## src/rtl/simple_and_pkg.sv

```systemverilog
// rtl/simple_and_pkg.sv - shared defaults and helpers for the simple_and slice
//
// Purpose: default parameter values and the saturation-value helper used by
//          sat_counter.
package simple_and_pkg;

    localparam int DEF_WIDTH = 1;
    localparam int DEF_CNT_W = 16;

    // All-ones value of a cnt_w-bit counter, returned in 32 bits so callers
    // can cast down to their own width.
    function automatic logic [31:0] sat_max(input int cnt_w);
        if (cnt_w >= 32) begin
            return 32'hFFFF_FFFF;
        end
        return (32'd1 << cnt_w) - 32'd1;
    endfunction

endpackage

```

## src/rtl/simple_and_if.sv

```systemverilog
// rtl/simple_and_if.sv - operand/result bundle for the simple_and gate
//
// Purpose: groups the operand inputs and the AND results into one bundle.
// Signals: in_a, in_b    operands (WIDTH bits)
//          out_c         combinational in_a & in_b
//          out_c_q       out_c registered one cycle
//          all_ones      reduction AND of out_c
// Modports: master drives operands and observes results; slave is the gate.
interface simple_and_if
    import simple_and_pkg::*;
#(
    parameter int WIDTH = DEF_WIDTH
);

    logic [WIDTH-1:0] in_a;
    logic [WIDTH-1:0] in_b;
    logic [WIDTH-1:0] out_c;
    logic [WIDTH-1:0] out_c_q;
    logic             all_ones;

    modport master (
        output in_a,
        output in_b,
        input  out_c,
        input  out_c_q,
        input  all_ones
    );

    modport slave (
        input  in_a,
        input  in_b,
        output out_c,
        output out_c_q,
        output all_ones
    );

endinterface

```

## src/rtl/simple_and_sat_counter.sv

```systemverilog
// rtl/simple_and_sat_counter.sv - clear-priority saturating up-counter
//
// Purpose: counts cycles with inc high, sticks at all-ones, clr wins over inc.
// Ports: clk    rising-edge clock
//        rst_n  asynchronous active-low reset (count -> 0)
//        clr    synchronous clear, highest priority
//        inc    increment request
//        count  current count (CNT_W bits)
module sat_counter
    import simple_and_pkg::*;
#(
    parameter int CNT_W = DEF_CNT_W
) (
    input  logic             clk,
    input  logic             rst_n,
    input  logic             clr,
    input  logic             inc,
    output logic [CNT_W-1:0] count
);

    localparam logic [CNT_W-1:0] MAX_VAL = CNT_W'(sat_max(CNT_W));

    always_ff @(posedge clk or negedge rst_n) begin
        if (!rst_n) begin
            count <= '0;
        end else if (clr) begin
            count <= '0;
        end else if (inc && (count != MAX_VAL)) begin
            count <= count + 1'b1;
        end
    end

endmodule

```

## src/rtl/simple_and.sv

```systemverilog
// rtl/simple_and.sv - bitwise AND with registered copy and all-ones counter
//
// Purpose: out_c = in_a & in_b with zero latency, a one-cycle registered copy,
//          a reduction-AND flag and a saturating count of all-ones cycles.
// Ports: clk        rising-edge clock
//        rst_n      asynchronous active-low reset for registered outputs
//        clr_count  synchronous clear of hi_count (beats increment)
//        bus        simple_and_if slave: in_a, in_b, out_c, out_c_q, all_ones
//        hi_count   saturating count of edges sampled with all_ones=1
//        rise_pulse one-cycle pulse on a 0->1 change of registered all_ones
//                   (present only when SIMPLE_AND_RISE_PULSE_EN is defined)
module simple_and
    import simple_and_pkg::*;
#(
    parameter int WIDTH = DEF_WIDTH,
    parameter int CNT_W = DEF_CNT_W
) (
    input  logic             clk,
    input  logic             rst_n,
    input  logic             clr_count,
    simple_and_if.slave      bus,
    output logic [CNT_W-1:0] hi_count
`ifdef SIMPLE_AND_RISE_PULSE_EN
    ,
    output logic             rise_pulse
`endif
);

    // Primary path: purely combinational, untouched by clk or rst_n.
    assign bus.out_c    = bus.in_a & bus.in_b;
    assign bus.all_ones = &bus.out_c;

    always_ff @(posedge clk or negedge rst_n) begin
        if (!rst_n) begin
            bus.out_c_q <= '0;
        end else begin
            bus.out_c_q <= bus.out_c;
        end
    end

    sat_counter #(
        .CNT_W (CNT_W)
    ) u_hi_count (
        .clk   (clk),
        .rst_n (rst_n),
        .clr   (clr_count),
        .inc   (bus.all_ones),
        .count (hi_count)
    );

`ifdef SIMPLE_AND_RISE_PULSE_EN
    // all_ones_prev resets to 0 so a flag already high at the first
    // post-reset edge still counts as a rising edge.
    logic all_ones_prev;

    always_ff @(posedge clk or negedge rst_n) begin
        if (!rst_n) begin
            all_ones_prev <= 1'b0;
            rise_pulse    <= 1'b0;
        end else begin
            all_ones_prev <= bus.all_ones;
            rise_pulse    <= bus.all_ones & ~all_ones_prev;
        end
    end
`endif

endmodule

```

## src/flat_wrapper.sv

```systemverilog
// flat-port wrapper written by rule: the top's interface ports become plain ports
module simple_and_flat import simple_and_pkg::*;
#(
    parameter int WIDTH = DEF_WIDTH,
    parameter int CNT_W = DEF_CNT_W
)
  (clk, rst_n, clr_count, hi_count, bus_in_a, bus_in_b, bus_out_c, bus_out_c_q, bus_all_ones);
  simple_and_if #(.WIDTH(WIDTH)) bus_i ();
  input  logic clk;
  input  logic rst_n;
  input  logic clr_count;
  output logic [CNT_W-1:0] hi_count;
  input wire logic [$bits(bus_i.in_a)-1:0] bus_in_a;
  input wire logic [$bits(bus_i.in_b)-1:0] bus_in_b;
  output wire logic [$bits(bus_i.out_c)-1:0] bus_out_c;
  output wire logic [$bits(bus_i.out_c_q)-1:0] bus_out_c_q;
  output wire logic [$bits(bus_i.all_ones)-1:0] bus_all_ones;
  assign bus_i.in_a = bus_in_a;
  assign bus_i.in_b = bus_in_b;
  assign bus_out_c = bus_i.out_c;
  assign bus_out_c_q = bus_i.out_c_q;
  assign bus_all_ones = bus_i.all_ones;
  simple_and #(.WIDTH(WIDTH), .CNT_W(CNT_W)) u_core (.clk(clk), .rst_n(rst_n), .clr_count(clr_count), .bus(bus_i), .hi_count(hi_count));
endmodule
```

## config.mk

```make
export PLATFORM = ihp-sg13g2
export DESIGN_NAME = simple_and_flat
export DESIGN_NICKNAME = d
export VERILOG_FILES = /design/src/rtl/simple_and_pkg.sv /design/src/rtl/simple_and_if.sv /design/src/rtl/simple_and_sat_counter.sv /design/src/rtl/simple_and.sv /design/src/flat_wrapper.sv
export SDC_FILE = /design/constraint.sdc
export NUM_CORES = 1
export LEC_CHECK = 0
export ABC_CLOCK_PERIOD_IN_PS = 1200
export BUFFER_PORTS_ARGS = -buffer_cell sg13g2_buf_2
export CAP_MARGIN = 20
export CORE_AREA = 24 24 87 90
export DETAILED_ROUTE_END_ITERATION = 12
export DIE_AREA = 0 0 111 114
export GPL_TIMING_DRIVEN = 1
export PLACE_DENSITY = 0.66
export SYNTH_ARGS = -nofsm -noshare
export SYNTH_HDL_FRONTEND = slang
export SYNTH_SLANG_ARGS = --single-unit
export TNS_END_PERCENT = 50
```

## constraint.sdc

```tcl
create_clock -name clk -period 1.2 [get_ports clk]
set_input_delay 0.18 -clock clk [delete_from_list [all_inputs] [get_ports clk]]
set_output_delay 0.18 -clock clk [all_outputs]
set_load 0.05 [all_outputs]
```

# ---- Word-level counts from Yosys, hierarchy flattened
# Index checks and enable logic that the tools add are counted.
dict set report word_totals {
  register_bits 17
  in_bits 5
  output_inout_bits 19
  elab_cells 9
}
dict set report op_classes {
  add_sub_neg 1
  n_eq_ne 1
  mux 2
  bitwise 1
  n_reduce_logical 2
}
# operator n
set op_table {}
lappend op_table {{16-bit two-way mux} 2}
lappend op_table {{16-bit by 1-bit adder with 16-bit output (second input constant)} 1}
lappend op_table {{16-bit inequality test (second input constant)} 1}
lappend op_table {{2-bit nonzero test} 1}
lappend op_table {{1-bit bitwise AND} 1}
lappend op_table {{1-bit logical AND} 1}

# ---- Depth between registers and ports, before layout
# Gate-level depths: netlist (run 1).
dict set report logic_depth {
  ltp_word 4
  depth_mapped 5
  ltp_nobuf 4
}

# ---- Hierarchy
# From an unflattened synthesis (run 1), not the netlist that was laid out.
dict set report unflattened {
  cells_unflattened 92
  hier_area_um2 1531.4
}
# mod n_inst cells_each area_per_inst_um2 seq_area_each_um2
set modules_own_cells {}
lappend modules_own_cells {sat_counter 1 89 1466.0 783.8}
lappend modules_own_cells {simple_and 1 3 65.3 49.0}

# ---- Least setup slack after synthesis (run 1)
# No wires, ideal clock.
dict set report synth_timing {
  path_type {reg2reg}
  start {reg u_core.u_hi_count.count[0]}
  end {reg u_core.u_hi_count.count[11]}
  setup_time_ns 0.122
  arrival_time_ns 1.154
  t_required_ns 1.078
  setup_slack_ns -0.075
  stages_incl_launch_ff 5
  n_path_buf 0
  synth_period_minus_slack_ns 1.275
  path_cell_list {dfrbpq_1 -> nand4_1 -> nor4_2 -> mux2_1 -> nor2b_2}
}
dict set report synth_between {
  elab_chain_cells 3
  word_cells_on_any_way 6
  cone_classes {add/sub: 1; eq/ne: 1; mux: 2; reduce/logical: 2}
}
# item line_no
set synth_lines {}
lappend synth_lines {{from (decl)} simple_and_sat_counter.sv:18} ;# output logic [CNT_W-1:0] count
lappend synth_lines {{from (signal assigned)} simple_and_sat_counter.sv:29} ;# count <= count + 1'b1;
lappend synth_lines {{16-bit by 1-bit adder with 16-bit output / 16-bit inequality test (equally long branches)} {simple_and_sat_counter.sv:29, simple_and_sat_counter.sv:28}}
lappend synth_lines {{16-bit two-way mux / 1-bit logical AND (equally long branches)} simple_and_sat_counter.sv:28} ;# end else if (inc && (count != MAX_VAL)) begin
lappend synth_lines {{16-bit two-way mux / 2-bit nonzero test (equally long branches)} n/a}
# Parallel ways exist; a longest one is shown, timed or not. The select of a mux whose other input is x is not followed.
# A chain may end at the register's enable or synchronous reset.

# ---- Worst setup path after layout (run 1)
dict set report layout_timing {
  start {reg u_core.u_hi_count.count[9]}
  end {reg u_core.u_hi_count.count[7]}
}
dict set report layout_between {
  elab_chain_cells 3
}
# item line_no
set layout_lines {}
lappend layout_lines {{16-bit inequality test} simple_and_sat_counter.sv:28}
lappend layout_lines {{1-bit logical AND} simple_and_sat_counter.sv:28}
lappend layout_lines {{2-bit nonzero test (no source line)} n/a}
# No other way between the ends.

==> impl_results.md, run 1 <==
* Top cell type's share of synthesized area at 50.72%
* Drt drc at 0
* Metal4 wire length at 27 um
* Fmax at 896.6 MHz
* Fraction of layout cells with a size suffix above 1 at 28.57%
* Crit. End Element: flop
* Post-Syn Nets at 105
* Global-route wire length before repair at 5450 um
* Syn Inst Count at 100
* Metal3 wire len at 1358 um
* Placed cell count at 132
* Seq/Total Area, Yosys at 50.72%
* Final setup fails at 0
* Rel. slew slack at 90.80%
* Largest net degree at the start of global routing at 9
* P&R area growth vs syn at 25.08%
* Clock sinks at 17
* Largest family of logic cells by synthesized area: simple AND/OR/NAND/NOR gates
* Final Max Tran Viols at 0
* Final Critical Period at 1.115 ns
* Fin crit share at 92.95%
* Final HPWL DP at 2706 um
* Worst EP required at 1.28 ns
* Wl on Metal2 at 2050 um
* Peak VDD IR at 4047 uV
* Mux share of post-synthesis cell area at 6.630%
* Clock Skew at 0.007490 ns
* Number of buffers created by CTS at 5
* H-tree levels at 2
* Vias in the first global route at 841
* Gr usage total at 4.067%
* Die Area at 12650 um2
* Class of the worst hold path: in2async
* Post-Route WL at 3436 um
* Antenna diodes at 0
* Top cells by area, synth: dfrbpq_1 51%, mux2_1 6.6%, a21oi_1 6.1%
* Final Hold Violating Endpoints at 0
* Syn Area/Cell at 16.42 um2
* Status: complete, no violations
* Routed wire per std cell at 23.37 um
* Worst slew pin tran at 0.2306 ns
* Simple-Gate Fraction of Synth Area at 30.94%
* Max-cap check violation count at 0
* Grt total ovfl at 0
* ANT nets after route at 0
* Area after DPL at 1929 um2
* Lkg Pwr at 119.5 nW
* Crit Path Max Fanout at 6
* Die height at 114 um
* Dominant cell type by area after synthesis: dfrbpq_1
* Vias after detailed routing at 841
* Clk Latency, worst-skew pair at 0.19 ns
* Final instance area at 2054 um2
* Worst EP arrival at 1.19 ns
* Buffers on Ports at 23
* Synthesized cell area at 1642 um2
* Pins over their fanout limit at 0
* Post-synthesis compound-gate area fraction at 7.956%
* # IOs at 24
* Util after Layout at 54.01%
* Seq cells post-synth at 17
* Type of element launching the critical path: flop
* Setup Slack @ Placement at 0.05187 ns
* Antenna violations before repair at 0
* TritonCTS clock tree: built
* Core Footprint at 3803 um2
* Clk root buf: buf_2
* # rows at 16
* Maximum clock insertion buffer count at 2
* Design Power at 1.041 mW
* Via/cell ratio at 5.721
* Count of unique library cells instantiated by Yosys at 22
* Tap Cells at 0
* Die W at 111 um
* RSZ-0062 raised after global routing: yes
* Reg clk slew, reported paths at 0.06 ns
* Initial DRT Pass Iterations at 4
* CP Class: reg2reg
* Final Net Count at 151
* RD Place Congestion at 0.4973
* Ys Warns at 1
* Initial core utilization at 43.18%
* Initial DRC count at 116
* Finished Layout Cells at 147
* Filler instances at 215
* Setup ws final at 0.08464 ns
* Post-synthesis xor/xnor area fraction at 0%
* Power density cells at 506.9 nW/um2
## critical path: stages, from the launching register on
cell and delay, ns:
dfrbpq_2 0.21, nand4_1 0.16, buf_2 0.13, nor3_2 0.17
buf_2 0.14, nor2_1 0.06, mux2_1 0.14
## cell families (layout without fill, tap and decap cells)
logic type      count (synthesis)  after routing
compound gates                 14             14
mux                             6              6
flops                          17             17
buf+inv                        10             57
simple gates                   53             53
## power breakdown
part	switching [mW]	internal (mW)
combinational	0.0363	0.0138
clock	0.131	0.0902
sequential	0.00159	0.768
## routing by layer
layer	part of all wire, %	vias up	track usage (%)
Metal5	0	-	0
Metal4	0.79	0	0
Metal3	40	9	5.655
Metal2	60	375	11.42
Metal1	-	457	-
## through the flow
stage | setup TNS, ns | hold WS [ns]
finish | 0 | 0.1582
global route | -0.02013 | 0.1315
CTS | 0 | 0.1520
detailed placement | 0 | 0.3254
global placement | 0 | 0.3190
floorplan | -0.002074 | 0.2770
## Yosys cell counts
library cell  number
a21o_1             1
a21oi_1           11
and2_1             3
and3_1             1
and4_1             3
buf_1              4
dfrbpq_1          17
inv_1              6
mux2_1             6
nand2_1            7
nand3_1            5
nand4_1            4
nor2_1            10
nor2b_1            5
nor2b_2            1
nor3_1             8
nor3_2             1
nor4_1             2
nor4_2             1
o21ai_1            2
or2_1              1
or3_1              1
## state kept, by name (all words and copies together), names as in the netlist
register and count:
u_core.bus.out_c_q 1, u_core.u_hi_count.count 16
## final cells by class
class / count / area, um2 / area share, %
sequential: 17 / 843.7 / 41.08
clock inverter: 3 / 16.33 / 0.7951
multi-input combinational: 73 / 754.8 / 36.75
clock buffer: 5 / 45.36 / 2.208
inverter: 6 / 32.66 / 1.590
timing repair buffer: 43 / 361.1 / 17.58
## timing repair
action                                  in CTS  in global routing
hold buffers                                 0                  0
setup buffers                                0                  7
resized for setup                            0                  3
endpoints found under the setup margin       0                 11
## cell usage in the layout, fill, tap and decap left out
master,instances
nor2_1,10
nor4_1,2
nand4_1,4
and4_1,3
a21o_1,1
dfrbpq_1,11
or3_1,1
o21ai_1,2
dfrbpq_2,6
buf_1,16
nor4_2,1
nor2b_1,5
nor3_2,2
mux2_1,6
nor3_1,7
buf_2,32
or2_1,1
nor2b_2,1
and2_1,3
nand3_1,5
inv_1,9
and3_1,1
a21oi_1,11
nand2_1,7
## path summary, 6_finish.rpt
check,start,end,slack (ns),depth (start not counted)
max in group asynchronous,rst_n,u_core.u_hi_count.count[9],0.75,2
worst max register to register,u_core.u_hi_count.count[9],u_core.u_hi_count.count[7],0.08,6
worst max-delay path,u_core.u_hi_count.count[9],u_core.u_hi_count.count[7],0.08,6
worst min register to register,u_core.u_hi_count.count[5],u_core.u_hi_count.count[5],0.34,2
min in group clk,bus_in_a,u_core.bus.out_c_q,0.19,2
worst min-delay path,rst_n,u_core.u_hi_count.count[2],0.16,1
Power figures use the tool's default switching activity.
==> run 2, diff against run 1 <==
--- a/config.mk
+++ b/config.mk
@@ -5,14 +5,15 @@
 export SDC_FILE = /design/constraint.sdc
 export NUM_CORES = 1
 export LEC_CHECK = 0
-export ABC_CLOCK_PERIOD_IN_PS = 1200
+export ABC_CLOCK_PERIOD_IN_PS = 1050
 export BUFFER_PORTS_ARGS = -buffer_cell sg13g2_buf_2
 export CAP_MARGIN = 20
 export CORE_AREA = 24 24 87 90
 export DETAILED_ROUTE_END_ITERATION = 12
 export DIE_AREA = 0 0 111 114
 export GPL_TIMING_DRIVEN = 1
-export PLACE_DENSITY = 0.66
+export PLACE_DENSITY = 0.7
+export SETUP_SLACK_MARGIN = 0.3
 export SYNTH_ARGS = -nofsm -noshare
 export SYNTH_HDL_FRONTEND = slang
 export SYNTH_SLANG_ARGS = --single-unit
==> constraint.sdc (replaced) <==
create_clock -name clk -period 1.05 [get_ports clk]
set_input_delay 0.1575 -clock clk [delete_from_list [all_inputs] [get_ports clk]]
set_output_delay 0.1575 -clock clk [all_outputs]
set_load 0.05 [all_outputs]
==> impl_results.md, run 2 (same netlist as run 1, synthesis figures left out) <==
* Fmax at 943.5 MHz
* Failing checks: setup timing
* Status: complete, but fails checks
* Crit-path cells: nand4_1 -> buf_2 -> nor4_2 -> buf_2 -> and4_1 -> nor3_2
* Max reg flops at 16
* Vias in the first global route at 902
* Crit Path Max Fanout at 5
* Tap Cells at 0
* Initial DRT Pass Iterations at 4
* Largest net degree at the start of global routing at 9
* # IOs at 24
* RSZ-0062 raised after global routing: yes
* Critical Path Slowest Stage Cell: dfrbpq_2
* Final Net Count at 161
* Hold slack at 0.1819 ns
* TritonCTS clock tree: built
* Max-cap check violation count at 0
* Final HPWL DP at 2762 um
* Type of element launching the critical path: flop
* Gr usage total at 4.215%
* Die W at 111 um
* Die height at 114 um
* Peak VDD IR at 3611 uV
* Clk root buf: buf_2
* Antenna violations before repair at 0
* Largest Register: u_core.u_hi_count.count
* Vias after detailed routing at 929
* Fin crit share at 100.9%
* Antenna diodes at 0
* Pins over their fanout limit at 0
* Via/cell ratio at 5.917
* Initial core utilization at 43.18%
* P&R area growth vs syn at 53.70%
* Rel. slew slack at 90.86%
* Clock sinks at 17
* Lkg Pwr at 101.7 nW
* Worst EP arrival at 1.13 ns
* Power density cells at 479.4 nW/um2
* Grt total ovfl at 0
* Crit path from: u_core.u_hi_count.count[9]
* Class of the worst hold path: in2async
* Final setup fails at 2
* H-tree levels at 2
* RD Place Congestion at 0.4911
* Reg clk slew, reported paths at 0.07 ns
* Util after Layout at 66.36%
* Buffers on Ports at 23
* Final Max Tran Viols at 0
* Critical R2R Launch: u_core.u_hi_count.count[9]
* Clk Latency, worst-skew pair at 0.19 ns
* Design Power at 1.210 mW
* Final Critical Period at 1.060 ns
* Drt drc at 0
* Clock Skew at 0.01356 ns
* Worst EP required at 1.12 ns
* Final Hold Violating Endpoints at 0
* Hold_buf cts at 0
* # rows at 16
* Area of the multi-input gates at 867.3 um2
* Number of buffers created by CTS at 5
* Routed wire per std cell at 25.01 um
* Biggest regs: u_core.u_hi_count.count x16, u_core.bus.out_c_q x1
* Setup Slack @ Placement at -0.01815 ns
* Global-route wire length before repair at 5680 um
* CP Class: reg2reg
* Setup ws final at -0.009874 ns
* Maximum clock insertion buffer count at 2
* Core Footprint at 3803 um2
* Crit. End Element: flop
* Most frequent cells in the layout: 19 x buf_2, 19 x buf_1, 14 x dfrbpq_2, 13 x buf_8
* Max stage delay on crit path at 0.20 ns
* Filler instances at 184
* Fraction of layout cells with a size suffix above 1 at 48.41%
* ANT nets after route at 0
* Initial DRC count at 98
* Worst slew pin tran at 0.2293 ns
* Cell mode on critical path: buf_2
* Post-Route WL at 3926 um
* Die Area at 12650 um2
* Register area at 858.2 um2
-- run 2: cell type report --
type / count / area share (%)
clock inverters: 3 / 0.6470
clock buffers: 5 / 1.797
inverters: 6 / 1.294
multi-input cells: 73 / 34.36
flip-flops and latches: 17 / 34.00
repair buffers: 53 / 27.89
-- run 2: power by group --
part / switching [mW] / total [mW] / internal, mW
logic: 0.0476 / 0.0758 / 0.0282
registers: 0.00175 / 0.881 / 0.879
clock network: 0.150 / 0.253 / 0.103
total: 0.199 / 1.21 / 1.01
-- run 2: worst max-delay path: cells and delay by family (launching register included) --
kind	cells	cell delay, ns
buffers and inverters	2	0.25
DFF	1	0.20
and+or+nand+nor	4	0.48
-- run 2: per-stage QoR --
stage	cells	setup TNS [ns]	area (um2)
2_1_floorplan	100	-0.5816	1689
3_3_place_gp	139	0	2043
3_5_place_dp	139	-0.04272	2043
4_1_cts	151	0	2134
5_1_grt	157	-0.5523	2524
6_report	157	-0.01546	2524
-- run 2: per-layer routing --
metal / track usage (%) / wire length, um / share of wire [%] / up-vias
Metal1: - / - / - / 476
Metal2: 11.96 / 2337 / 60 / 419
Metal3: 5.769 / 1411 / 36 / 34
Metal4: 0 / 177 / 4.5 / 0
Metal5: 0 / 0 / 0 / -
-- run 2: what timing repair did --
item                       4_1_cts  5_1_grt
setup buffers                    4        6
resized for setup                0       51
setup endpoints to repair       27       32
pin swaps                        6       14
-- run 2: path summary, 6_finish.rpt --
check                      cells after the start                           to  slack, ns
setup / recovery                               6  u_core.u_hi_count.count[14]      -0.01
hold / removal                                 1   u_core.u_hi_count.count[7]       0.18
setup reg to reg                               6  u_core.u_hi_count.count[14]      -0.01
hold reg to reg                                2  u_core.u_hi_count.count[15]       0.35
max in group asynchronous                      2  u_core.u_hi_count.count[12]       0.65
min in group clk                               4   u_core.u_hi_count.count[2]       0.20
==> run 3, diff against run 2 <==
--- a/config.mk
+++ b/config.mk
@@ -5,10 +5,10 @@
 export SDC_FILE = /design/constraint.sdc
 export NUM_CORES = 1
 export LEC_CHECK = 0
-export ABC_CLOCK_PERIOD_IN_PS = 1050
 export BUFFER_PORTS_ARGS = -buffer_cell sg13g2_buf_2
 export CAP_MARGIN = 20
 export CORE_AREA = 24 24 87 90
+export CTS_BUF_LIST = sg13g2_buf_16
 export DETAILED_ROUTE_END_ITERATION = 12
 export DIE_AREA = 0 0 111 114
 export GPL_TIMING_DRIVEN = 1
==> impl_results.md, run 3 (same netlist as run 1, synthesis figures left out) <==
* Status: complete, but fails checks
* Failing checks: setup timing
* Global-route wire length before repair at 5731 um
* Largest net degree at the start of global routing at 9
* Clock sinks at 17
* Drt drc at 0
* Die W at 111 um
* Metal4 Usage GRT at 0%
* Grt total ovfl at 0
* Largest Register: u_core.u_hi_count.count
* Post-Route WL at 3733 um
* Delay-heaviest family, CP: simple AND/OR/NAND/NOR gates
* Buf+Inv Stages, Crit Path at 1
* Final setup fails at 1
* RSZ-0062 raised after global routing: yes
* Peak VDD IR at 8003 uV
* Initial DRT Pass Iterations at 4
* Worst slew pin tran at 0.2208 ns
* Tap Cells at 0
* Antenna violations before repair at 0
* Design Power at 1.890 mW
* Biggest regs: u_core.u_hi_count.count x16, u_core.bus.out_c_q x1
* # IOs at 24
* Commonest non-fill, non-tap cell in the layout: buf_2
* Max stage delay on crit path at 0.23 ns
* Final Critical Period at 1.062 ns
* TritonCTS clock tree: built
* Reg clk slew, reported paths at 0.02 ns
* Final Max Tran Viols at 0
* Clk root buf: buf_16
* Worst EP arrival at 1.08 ns
* Pins over their fanout limit at 0
* Crit. End Element: flop
* Max reg flops at 16
* Setup Slack @ Placement at -0.01815 ns
* Grt Metal3 use at 5.371%
* Maximum clock insertion buffer count at 2
* # rows at 16
* GR Metal2 Demand/Resource at 12.88%
* Busiest layer in global routing: Metal2
* Clk Latency, worst-skew pair at 0.13 ns
* H-tree levels at 2
* Clock Skew at 0.001410 ns
* Final HPWL DP at 2762 um
* Worst EP required at 1.06 ns
* Vias in the first global route at 916
* Core Footprint at 3803 um2
* Initial core utilization at 43.18%
* Crit-path cells: nand4_1 -> buf_4 -> or3_2 -> nor4_2 -> mux2_1
* CP Class: reg2reg
* RD Place Congestion at 0.4911
* Final Hold Violating Endpoints at 0
* Fin crit share at 101.1%
* Max-cap check violation count at 0
* Fraction of layout cells with a size suffix above 1 at 47.68%
* Die height at 114 um
* Gr usage total at 4.297%
* Power density cells at 751.2 nW/um2
* Fmax at 941.7 MHz
* Filler instances at 183
* Critical Path Slowest Stage Cell: or3_2
* Class of the worst hold path: in2async
* Via/cell ratio at 5.828
* Initial DRC count at 52
* Final Net Count at 155
* P&R area growth vs syn at 53.26%
* Lkg Pwr at 102.8 nW
* Routed wire per std cell at 24.72 um
* Crit Path Max Fanout at 4
* Most frequent cells in the layout: 20 x buf_2, 13 x buf_1, 12 x dfrbpq_2, 9 x inv_1, 9 x nor2_1
* Rel. slew slack at 91.19%
* Type of element launching the critical path: flop
* Setup ws final at -0.01189 ns
* Antenna diodes at 0
* Die Area at 12650 um2
* Buffers on Ports at 23
* ANT nets after route at 0
* Vias after detailed routing at 880
* Number of buffers created by CTS at 5
[run 3: changes by cell type in the layout (fill, tap and decap cells not counted), moves of 2 or more]
cell and delta:
buf_1 -6, buf_16 +4, dfrbpq_1 +2, buf_4 +2, dfrbpq_2 -2, buf_8 -7
[run 3: where the power goes]
| part | switching, mW | internal, mW |
|---|---|---|
| clock | 0.229 | 0.700 |
| combinational | 0.0479 | 0.0246 |
| sequential | 0.00144 | 0.888 |
[run 3: worst paths after layout]
path	slack (ns)	cells after the start	end	start
worst min-delay path	0.25	1	u_core.u_hi_count.count[10]	rst_n
min in group clk	0.26	2	u_core.bus.out_c_q	bus_in_a
max in group asynchronous	0.60	2	u_core.u_hi_count.count[13]	rst_n
worst max-delay path	-0.01	5	u_core.u_hi_count.count[10]	u_core.u_hi_count.count[1]
worst max register to register	-0.01	5	u_core.u_hi_count.count[10]	u_core.u_hi_count.count[1]
worst min register to register	0.34	2	u_core.u_hi_count.count[15]	u_core.u_hi_count.count[15]
[run 3: metal layers]
layer	part of all wire (%)	vias to the layer above	wire length, um
Metal1	-	467	-
Metal2	62	387	2306
Metal3	35	26	1322
Metal4	2.8	0	104
Metal5	0	-	0
[run 3: worst register-to-register path, stage delays in order (launching register included)]
cell      delay (ns)
dfrbpq_2        0.18
nand4_1         0.13
buf_4           0.12
or3_2           0.23
nor4_2          0.11
mux2_1          0.18
[run 3: timing repair]
| action | CTS | global route |
|---|---|---|
| resized for setup | 3 | 32 |
| setup buffers | 3 | 1 |
| hold buffers | 0 | 0 |
| gates cloned | 0 | 0 |
| pin swaps | 5 | 7 |
| setup endpoints to repair | 18 | 27 |
[run 3: cell type report]
type | instances | area [um2] | share of cell area (%)
clock buffer | 5 | 226.8 | 9.012
clock inverter | 3 | 16.33 | 0.6489
inverter | 6 | 32.66 | 1.298
multi-input combinational | 73 | 852.8 | 33.89
sequential | 17 | 854.6 | 33.96
timing repair buffer | 47 | 533.4 | 21.20
[run 3: metrics by stage]
step           hold slack (ns)  utilization [%]  instance area (um2)  std cells  setup TNS [ns]
2_1_floorplan           0.2545                -                 1689        100         -0.5816
3_3_place_gp            0.3085            53.72                 2043        139               0
3_5_place_dp            0.3146            53.72                 2043        139        -0.04272
4_1_cts                 0.2289            61.26                 2330        150               0
5_1_grt                 0.2465            66.17                 2517        151         -0.1591
6_report                0.2466            66.17                 2517        151        -0.01189
